## src/rtl/alu_arbiter.sv

```systemverilog
// Round-robin arbiter sharing one combinational ALU between NUM_REQ requesters.
// The granted result is captured in a single back-pressured response register, tagged with the requester index.
module alu_arbiter #(
    parameter int NUM_REQ    = 4,
    parameter int DATA_WIDTH = 32,
    parameter int CTRL_WIDTH = 4,
    parameter int ID_WIDTH   = $clog2(NUM_REQ)
) (
    input  logic                           clk,
    input  logic                           rst_n,
    input  logic [NUM_REQ-1:0]             req_valid,
    output logic [NUM_REQ-1:0]             req_ready,
    input  logic [NUM_REQ*DATA_WIDTH-1:0]  req_op1,
    input  logic [NUM_REQ*DATA_WIDTH-1:0]  req_op2,
    input  logic [NUM_REQ*CTRL_WIDTH-1:0]  req_ctrl,
    output logic [DATA_WIDTH-1:0]          alu_op1,
    output logic [DATA_WIDTH-1:0]          alu_op2,
    output logic [CTRL_WIDTH-1:0]          alu_ctrl,
    input  logic [DATA_WIDTH-1:0]          alu_result,
    input  logic                           alu_eq,
    output logic                           rsp_valid,
    input  logic                           rsp_ready,
    output logic [ID_WIDTH-1:0]            rsp_id,
    output logic [DATA_WIDTH-1:0]          rsp_result,
    output logic                           rsp_eq
);

    typedef enum logic [0:0] {
        ST_EMPTY = 1'b0,
        ST_FULL  = 1'b1
    } state_t;

    state_t                  state_r;
    state_t                  state_next_s;
    logic [ID_WIDTH-1:0]     rr_ptr_r;
    logic [ID_WIDTH-1:0]     grant_idx_s;
    logic                    found_s;
    logic                    can_issue_s;
    logic                    grant_s;
    logic [DATA_WIDTH-1:0]   rsp_result_r;
    logic                    rsp_eq_r;
    logic [ID_WIDTH-1:0]     rsp_id_r;

    // Index arithmetic modulo NUM_REQ; works for non-power-of-two requester counts too.
    function automatic logic [ID_WIDTH-1:0] wrap_add(input logic [ID_WIDTH-1:0] base, input int step);
        int sum_v;
        sum_v = int'(base) + step;
        return ID_WIDTH'(sum_v % NUM_REQ);
    endfunction

    // Round-robin search: scanning offsets from farthest to nearest lets the nearest valid requester win.
    always_comb begin
        found_s     = 1'b0;
        grant_idx_s = {ID_WIDTH{1'b0}};
        for (int k = NUM_REQ - 1; k >= 0; k--) begin
            found_s     = found_s | req_valid[wrap_add(rr_ptr_r, k)];
            grant_idx_s = req_valid[wrap_add(rr_ptr_r, k)] ? wrap_add(rr_ptr_r, k) : grant_idx_s;
        end
    end

    assign can_issue_s = rst_n & ((state_r == ST_EMPTY) | rsp_ready);
    assign grant_s     = can_issue_s & found_s;

    // One-hot grant and ALU operand mux; zeros when nothing is granted.
    always_comb begin
        req_ready = {NUM_REQ{1'b0}};
        for (int i = 0; i < NUM_REQ; i++) begin
            req_ready[i] = grant_s & (grant_idx_s == ID_WIDTH'(i));
        end
        if (grant_s) begin
            alu_op1  = req_op1[grant_idx_s*DATA_WIDTH +: DATA_WIDTH];
            alu_op2  = req_op2[grant_idx_s*DATA_WIDTH +: DATA_WIDTH];
            alu_ctrl = req_ctrl[grant_idx_s*CTRL_WIDTH +: CTRL_WIDTH];
        end else begin
            alu_op1  = {DATA_WIDTH{1'b0}};
            alu_op2  = {DATA_WIDTH{1'b0}};
            alu_ctrl = {CTRL_WIDTH{1'b0}};
        end
    end

    // Response-slot next state: a push keeps it full, a pop without push empties it.
    always_comb begin
        state_next_s = state_r;
        case (state_r)
            ST_EMPTY: state_next_s = grant_s ? ST_FULL : ST_EMPTY;
            ST_FULL:  state_next_s = (grant_s | ~rsp_ready) ? ST_FULL : ST_EMPTY;
            default:  state_next_s = ST_EMPTY;
        endcase
    end

    // State register.
    always_ff @(posedge clk) begin
        if (!rst_n) begin
            state_r <= ST_EMPTY;
        end else begin
            state_r <= state_next_s;
        end
    end

    // Response payload and round-robin pointer; both move only on a transfer.
    always_ff @(posedge clk) begin
        if (!rst_n) begin
            rsp_result_r <= {DATA_WIDTH{1'b0}};
            rsp_eq_r     <= 1'b0;
            rsp_id_r     <= {ID_WIDTH{1'b0}};
            rr_ptr_r     <= {ID_WIDTH{1'b0}};
        end else if (grant_s) begin
            rsp_result_r <= alu_result;
            rsp_eq_r     <= alu_eq;
            rsp_id_r     <= grant_idx_s;
            rr_ptr_r     <= wrap_add(grant_idx_s, 1);
        end else begin
            rsp_result_r <= rsp_result_r;
            rsp_eq_r     <= rsp_eq_r;
            rsp_id_r     <= rsp_id_r;
            rr_ptr_r     <= rr_ptr_r;
        end
    end

    assign rsp_valid  = (state_r == ST_FULL);
    assign rsp_id     = rsp_id_r;
    assign rsp_result = rsp_result_r;
    assign rsp_eq     = rsp_eq_r;

endmodule

```

## config.mk

```make
export PLATFORM = ihp-sg13g2
export DESIGN_NAME = alu_arbiter
export DESIGN_NICKNAME = d
export VERILOG_FILES = /design/src/rtl/alu_arbiter.sv
export SDC_FILE = /design/constraint.sdc
export NUM_CORES = 1
export LEC_CHECK = 0
export BUFFER_PORTS_ARGS = -buffer_cell sg13g2_buf_2
export CORE_MARGIN = 18
export CORE_UTILIZATION = 39
export CTS_BUF_LIST = sg13g2_buf_8
export DETAILED_ROUTE_END_ITERATION = 7
export PLACE_DENSITY = 0.83
export SYNTH_ARGS = -nofsm -noshare
export SYNTH_HDL_FRONTEND = slang
export SYNTH_SLANG_ARGS = --single-unit
```

## constraint.sdc

```tcl
create_clock -name clk -period 1.25 [get_ports clk]
set_input_delay 0.1875 -clock clk [delete_from_list [all_inputs] [get_ports clk]]
set_output_delay 0.1875 -clock clk [all_outputs]
set_load 0.02 [all_outputs]
```

* Word level (Yosys, flattened, before mapping) *
Cells that the tools add are included.

word-level totals
  register bits = 38
  bits of input ports = 312
  word-level logic and storage cells = 51

cells by class
  eq/ne operators = 3
  $lt $le $gt $ge = 4
  reductions and logical operators = 1
  shifts and indexed selects = 3
  add/subtract/negate cells = 4
  multiplexer cells = 18
  bitwise gates (word level) = 13

operators by type and width
  cell                 count
  $shiftx 128x8->32    2
  $mux 32              2
  $shiftx 16x5->4      1
  $lt 2x3->1 const B   4
  $bmux 1 s2           4
  $mux 2               4
  $and 1x1->1          6
  $mux 1               6
  $or 1x1->1           5
  $add 2x1->2 const B  2
  $add 2x2->2 const B  2
  $eq 2x2->1 const B   2
  $mux 4               1
  $eq 2x1->1 const B   1
  $logic_not 2->1      1
  $not 1->1            2
  $pmux 1 s2           1

* Depth between registers and ports, before layout *
Gate-level depths: netlist of run 1.

  word-level depth = 10
  gate-level depth with buffers = 8

* Worst setup path before layout of run 1 *
No wires, ideal clock.

  kind = in2out
  start = in req_valid[2]
  end = out alu_ctrl[3]
  stages = 8
  data required time = 1062 ps
  data arrival time = 1055 ps
  setup slack = 7 ps
  cells stage by stage = nor2b_2 -> a221oi_1 -> buf_2 -> nor2_2 -> buf_16 -> buf_16 -> mux2_1 -> a21o_1

on the way
  cells in the longest elaborated chain, start to end = 8
  elaborated cells between the ends (all ways) = 18

ends and longest elaborated chain
  item                          RTL line  text
  from (decl)                   11        input logic [NUM_REQ-1:0] req_valid,
  $bmux 1 s2                    56, 57
  $mux 1 (not written as such)  56, 57
  $mux 2 (4 in series)          57        grant_idx_s = req_valid[wrap_add(rr_ptr_r, k)] ? wrap_add(rr_ptr_r, k) : grant_idx_s;
  $shiftx 16x5->4               73        alu_ctrl = req_ctrl[grant_idx_s*CTRL_WIDTH +: CTRL_WIDTH];
  $mux 4 *                      70        if (grant_s) begin
  to (decl)                     18        output logic [CTRL_WIDTH-1:0] alu_ctrl,

Mark *: on every way between the ends. The rest lies on a longest branch, timed or not. The select of a mux whose other input is x is not followed.

* Worst setup path in the final report of run 1 *
  start = reg rr_ptr_r[1]
  end = out alu_op1[25]

on the way
  cells in the longest elaborated chain, start to end = 9
  elaborated cells between the ends (all ways) = 21

ends and longest elaborated chain
  item                          RTL line  text
  from (decl)                   35        logic [ID_WIDTH-1:0] rr_ptr_r;
  from (signal assigned)        106       rr_ptr_r <= {ID_WIDTH{1'b0}};
  from (signal assigned)        111       rr_ptr_r <= wrap_add(grant_idx_s, 1);
  from (signal assigned)        116       rr_ptr_r <= rr_ptr_r;
  $add 2x2->2                   47        sum_v = int'(base) + step;
  $bmux 1 s2                    56, 57
  $mux 1 (not written as such)  56, 57
  $mux 2 (4 in series)          57
  $shiftx 128x8->32             71        alu_op1 = req_op1[grant_idx_s*DATA_WIDTH +: DATA_WIDTH];
  $mux 32 *                     70
  to (decl)                     16        output logic [DATA_WIDTH-1:0] alu_op1,

Marked as above.

==> flow_summary_export.csv, run 1 <==
group,metric,value,unit
status,outcome,"finished with violations",
status,violations,"setup timing",
finish,fin_util,72.26,%
worst_setup_path,cpLargestDelayFamily,"buffers and inverters",
synth,synth_top_area_share,22.61,%
die,dieArea,32860,µm²
synth,synth_top_cell_by_area,"dfrbpq_1",
sta,drv_fanout,0,
die,n_tap_cell,0,
grt,grt_max_degree,9,
finish,most-common-layout-cells,"405 x buf_2, 110 x buf_8, 105 x o21ai_1",
finish,fin_nets,1464,
worst_setup_path,crit_slowest_cell,"dfrbpq_2",
grt,antenna_found_initial,0,
hold_path,hold_start,"alu_result[28]",
clock_network,cts_buffers,9,
route,num_vias,7128,
power,power_density,373.8,nW/µm²
place,numPortBuffers,419,
die,pin_count,420,
grt,first_global_vias,6698,
synth,synth.avg_cell_area,14.05,µm²
finish,syn2layout_area_growth,82.76,%
sta,worstMarginPinSlew,0.2085,ns
route,avgRoutedWirePerCell,34.85,µm
clock_network,cts_sinks,38,
die,core-area,20820,µm²
sta,final_max_slew_viol_count,0,
clock_network,clk_pin_slew,0.03,ns
finish,antenna_cells,0,
worst_setup_path,crit_chain,"nand2_2 -> a221oi_1 -> buf_4 -> buf_8 -> buf_4 -> buf_8 -> buf_1 -> o21ai_1 -> a21oi_1 -> a21o_1 -> buf_2",
worst_setup_path,r2r_cells,13,
power,p_leak,541.2,nW
die,start_util,39.53,%
route,drt-total-wl,40.14,mm
synth,synth_flop_cell,"dfrbpq_1",
worst_setup_path,critPathMaxFanout,8,
synth,yosys_warnings,1,
run,maxCapViolCount,0,
sta,hold-worst-slack,0.1930,ns
synth,synth_area_leaders,"dfrbpq_1 23%, mux2_1 15%, o21ai_1 12%",
worst_setup_path,crit_path_end_kind,"output port",
sta,grt_setup_unrepaired,"true",
place,gp_routability_congestion,0.6899,
route,drt_iter0_drc,729,
clock_network,cts-htree-levels,3,
worst_setup_path,crit_type,"register to output port",
clock_network,cts-root-buf,"buf_8",
sta,fin_skew,0.001183,ns
worst_setup_path,timing.rr.start,"rr_ptr_r[1]",
finish,final_common_cell,"buf_2",
hold_path,whs_path_depth,3,
hold_path,hold_path_end,"rsp_result[28]",
worst_setup_path,critical_path_required,1.06,ns
clock_network,clock_latency,0.17,ns
grt,grt_pass1_wl,53.80,mm
worst_setup_path,cp.arrival,1.51,ns
die,rows,38,
synth,synth_seq_cells,38,
sta,finalSetupViolCount,74,
sta,fin_ws,-0.4523,ns
sta,tns,-24.12,ns
place,place.detailed.hpwl,29.50,mm
sta,fin_crit,1.702,ns
synth,syn-instance-count,586,
route,detail_route.vias_per_cell,6.188,
synth,syn_area,8232,µm²
worst_setup_path,startpoint_type,"register",
route,firstDrtPassIters,4,
hold_path,hp-class,"primary input to register",
power,total_power,0.005624,W
worst_setup_path,r2r-end,"rr_ptr_r[1]",
sta,timing.fmax,0.5874,GHz
die,fp.dieW,181.3,µm
clock_network,cts_tree,"built",
route,route.detailed.drc,0,
synth,seq_area_frac_synth,22.61,%
sta,period_share,136.2,%
grt,grt_overflow,0,
finish,drive_above_1_share,50.78,%
clock_network,clockBufferDepth,2,
worst_setup_path,slowest_delay,0.21,ns
power,ir_worst_vdd,3097,µV
synth,synth_cell_types,26,
worst_setup_path,rrSetupSlack,-0.19,ns
worst_setup_path,crit_buf_inv,6,
die,die_h,181.3,µm
route,postRouteAntennaNets,0,
sta,slew-limit-headroom,91.68,%
sta,hold_viol_final,0,
grt,grt_usage,14.75,%
## worst reg2reg max path, stage by stage, from the launching register on
cell      delay [ns]
dfrbpq_2        0.21
nand2_2         0.05
a221oi_1        0.13
buf_4           0.14
buf_8           0.07
buf_1           0.08
buf_8           0.09
buf_2           0.08
or2_1           0.10
buf_1           0.08
buf_1           0.06
buf_2           0.07
xnor2_1         0.08
a21oi_1         0.08
## synth_stat cells, types with 2 or more instances
master and n:
nand2_1 2, nand2b_1 2, mux2_1 68, nand3_1 35, inv_1 37, nor3_1 2, nor2_1 4, a221oi_1 2
buf_1 14, nor4_2 2, buf_2 29, and2_1 3, buf_8 2, a21o_1 69, nor2b_1 2, buf_4 16
dfrbpq_1 38, a21oi_1 72, o21ai_1 105, buf_16 8, nand3b_1 69
## report_power, final
group	internal, W	switching, W
clock network	0.000532	0.000309
logic	0.00169	0.00129
registers	0.00177	0.0000359
total	0.00399	0.00163
## cell families (layout without fill, tap and decap cells)
family,after synthesis,after routing,share of synthesized area [%]
AO/OA/AOI/OAI,248,248,30.50
XOR/XNOR,1,1,0.1763
buffers and inverters,106,635,14.68
flip-flops,38,38,22.61
multiplexers,68,68,14.99
other,1,38,0.08816
AND/OR/NAND/NOR,124,124,16.95
## worst max-delay path by stage
stage / slack [ns] / cells past startpoint / start / endpoint
floorplan: 0.007 / 8 / req_valid[2] / alu_ctrl[3]
global placement: -0.24 / 11 / req_valid[1] / alu_op1[12]
detailed placement: -0.41 / 12 / req_valid[0] / alu_op1[3]
CTS: -0.36 / 9 / rr_ptr_r[0] / alu_ctrl[3]
global route: -0.51 / 9 / rr_ptr_r[1] / alu_op1[0]
finish: -0.45 / 11 / rr_ptr_r[1] / alu_op1[25]
## timing repair
item | in CTS | in global routing
hold buffers | 0 | 0
hold endpoints to repair | 0 | 0
setup endpoints to repair | 91 | 95
pin swaps | 43 | 25
setup buffers | 18 | 9
resized for setup | 111 | 69
## stage by stage
| stage | cell area (µm²) | worst slack [ns] | std cells |
|---|---|---|---|
| after floorplan | 8500 | 0.007101 | 623 |
| after global placement | 13040 | -0.2439 | 1121 |
| after detailed placement | 13050 | -0.4123 | 1123 |
| after CTS | 14490 | -0.3636 | 1151 |
| after global routing | 15050 | -0.5095 | 1152 |
| final | 15050 | -0.4523 | 1152 |
## metal layers
layer   vias up  routed length [µm]  GRT usage [%]
Metal5        -                 291              0
Metal4       20                4038          1.295
Metal1     3237                   -              -
Metal2     3326               20070          38.96
Metal3      545               15740          21.07
## area by class of cell
class | instances | area (µm²)
clock inverters | 2 | 10.89
clock buffers | 9 | 212.3
fillers | 905 | 5777
flip-flops and latches | 38 | 1865
tie cells | 38 | 275.8
repair buffers | 587 | 7091
multi-input cells | 441 | 5387
inverters | 37 | 203.2
## flip-flops by register name, indices dropped and copies added (netlist names)
register and cells:
rr_ptr_r 2, rsp_id 2, rsp_eq 1, rsp_result 32
rsp_valid 1
Note: power is estimated with default switching activity, not from simulation.
==> run 2, diff against run 1 <==
SETUP_SLACK_MARGIN = 0.15   (was not set)
SLEW_MARGIN = 20   (was not set)
==> run 2 against run 1 <==
  * The flow still finishes with violations (setup timing)
  * Core utilization increased by 4.5 points
  * Worst hold slack lost 0.0056 ns
  * First-iteration DRC count increased by 18%
  * Register-to-register slack improved by 0.13 ns
  * Maximum frequency grew 2.2%
  * Via count grew 5.2%
  * Critical path type unchanged
  * Critical endpoint is now alu_op1[16]
==> flow_summary_export.csv, run 2 (synthesis gave the netlist of run 1 again) <==
group,metric,value,unit
route,wl_metal2,21.89,mm
power,seq_power_share,30.6,%
grt,grt_pass1_wl,52.24,mm
power,pwr-share-clk,15.1,%
die,die_h,181.3,µm
hold_path,hp-class,"primary input to register",
grt,antenna_found_initial,0,
place,place_ws,-0.3970,ns
finish,antenna_cells,0,
place,place.detailed.hpwl,28.82,mm
finish,fillers,782,
power,p_sw_share,29.91,%
route,postRouteAntennaNets,0,
hold_path,whs_path_depth,3,
route,avgRoutedWirePerCell,37.33,µm
sta,tns,-26.27,ns
power,ir_worst_vdd,5495,µV
grt,grt_max_degree,9,
worst_setup_path,cp.arrival,1.48,ns
run,maxCapViolCount,0,
sta,fin_skew,0.002414,ns
sta,fin_crit,1.666,ns
route,detail_route.vias_per_cell,6.388,
clock_network,cts-root-buf,"buf_8",
worst_setup_path,crit_path_end_kind,"output port",
die,fp.dieW,181.3,µm
finish,final_common_cell,"buf_2",
sta,worstMarginPinSlew,0.1878,ns
power,power_frac_comb,54.3,%
worst_setup_path,timing.rr.start,"rsp_valid",
sta,hold-worst-slack,0.1874,ns
clock_network,cts_sinks,38,
sta,hold_viol_final,0,
sta,slew-limit-headroom,92.51,%
power,switchingPower,0.001772,W
finish,drive_above_1_share,52.39,%
clock_network,clock_latency,0.17,ns
worst_setup_path,slowest_delay,0.19,ns
finish,most-common-layout-cells,"403 x buf_2, 127 x buf_8, 105 x o21ai_1",
route,firstDrtPassIters,5,
worst_setup_path,critPathMaxFanout,7,
route,num_vias,7499,
worst_setup_path,r2r_cells,11,
power,total_power,0.005924,W
die,start_util,39.53,%
sta,final_max_slew_viol_count,0,
clock_network,clk_pin_slew,0.03,ns
route,wl_metal3,16.93,mm
route,route.detailed.drc,0,
worst_setup_path,cp.depth,10,
place,gp_routability_congestion,0.6787,
sta,period_share,133.3,%
die,rows,38,
worst_setup_path,crit_type,"register to output port",
power,internal_power,0.004151,W
clock_network,cts_tree,"built",
finish,fin_util,76.73,%
route,drt-total-wl,43.83,mm
status,violations,"setup timing",
power,p_leak,519.9,nW
worst_setup_path,crit_chain,"nand2_2 -> a221oi_1 -> buf_2 -> buf_4 -> buf_8 -> buf_2 -> nand3b_1 -> a21oi_1 -> a21o_1 -> buf_2",
grt,grt_overflow,0,
finish,syn2layout_area_growth,94.09,%
grt,grt_usage,14.25,%
worst_setup_path,cpMostUsedCell,"buf_2",
sta,finalSetupViolCount,108,
worst_setup_path,cpLargestDelayFamily,"buffers and inverters",
finish,largest_reg_flops,32,
clock_network,cts_buffers,9,
status,outcome,"finished with violations",
hold_path,hold_start,"alu_result[28]",
route,drt_iter0_drc,857,
die,pin_count,420,
clock_network,clockBufferDepth,2,
sta,drv_fanout,0,
worst_setup_path,startpoint_type,"register",
worst_setup_path,crit_slowest_cell,"dfrbpq_2",
die,dieArea,32860,µm²
die,n_tap_cell,0,
worst_setup_path,critical_path_required,1.06,ns
place,numPortBuffers,419,
sta,timing.fmax,0.6002,GHz
worst_setup_path,cp-startpoint,"rr_ptr_r[1]",
route,wl_metal4,4.717,mm
sta,fin_ws,-0.4161,ns
die,core-area,20820,µm²
finish,fin_nets,1486,
worst_setup_path,crit_buf_inv,5,
clock_network,cts-htree-levels,3,
power,power_density,370.7,nW/µm²
grt,first_global_vias,6658,
sta,grt_setup_unrepaired,"true",
==> run 2: final timing paths <==
kind / endpoint / slack (ns)
setup / recovery: alu_op1[16] / -0.42
hold / removal: rsp_result[28] / 0.19
setup reg to reg: rsp_result[7] / -0.06
hold reg to reg: rsp_result[28] / 0.30
==> run 2: through the flow <==
step / cell area [µm²] / std cells
CTS: 14590 / 1152
floorplan: 8517 / 623
finish: 15980 / 1174
detailed placement: 12980 / 1122
global placement: 12970 / 1121
global route: 15980 / 1174
==> run 2: final cells by class <==
type / count / area, µm² / share of cell area (%)
timing repair buffer: 609 / 8020 / 50.19
sequential: 38 / 1865 / 11.67
multi-input combinational: 441 / 5391 / 33.74
clock buffer: 9 / 212.3 / 1.329
inverter: 37 / 203.2 / 1.272
tie: 38 / 275.8 / 1.726
clock inverter: 2 / 10.89 / 0.06814
==> run 2: worst register-to-register path, stage by stage, from the launching register on <==
cell	delay, ns
dfrbpq_1	0.19
nand2b_1	0.07
nand3b_1	0.16
buf_2	0.13
buf_8	0.08
buf_8	0.07
buf_16	0.07
buf_16	0.07
buf_16	0.07
buf_16	0.07
buf_2	0.08
o21ai_1	0.10
==> run 2: per-layer routing <==
metal / share of wire (%) / vias up / track usage, %
Metal5: 0.65 / - / 0
Metal4: 11 / 36 / 0.7906
Metal3: 39 / 628 / 21.22
Metal2: 50 / 3560 / 36.95
Metal1: - / 3275 / -
==> run 2: repair_timing <==
| item | 4_1_cts | 5_1_grt |
|---|---|---|
| setup endpoints to repair | 102 | 106 |
| resized for setup | 139 | 119 |
| setup buffers | 19 | 22 |
| pin swaps | 52 | 42 |
| endpoints found under the hold margin | 0 | 0 |
| hold buffers | 0 | 0 |
==> run 2: power by group through the flow <==
stage | Clock, W | Sequential (W) | Combinational (W)
global placement | 0 | 0.00181 | 0.00221
detailed placement | 0 | 0.00181 | 0.00225
global route | 0.000937 | 0.00182 | 0.00335
floorplan | 0 | 0.00187 | 0.00126
CTS | 0.000852 | 0.00180 | 0.00269
finish | 0.000894 | 0.00181 | 0.00322
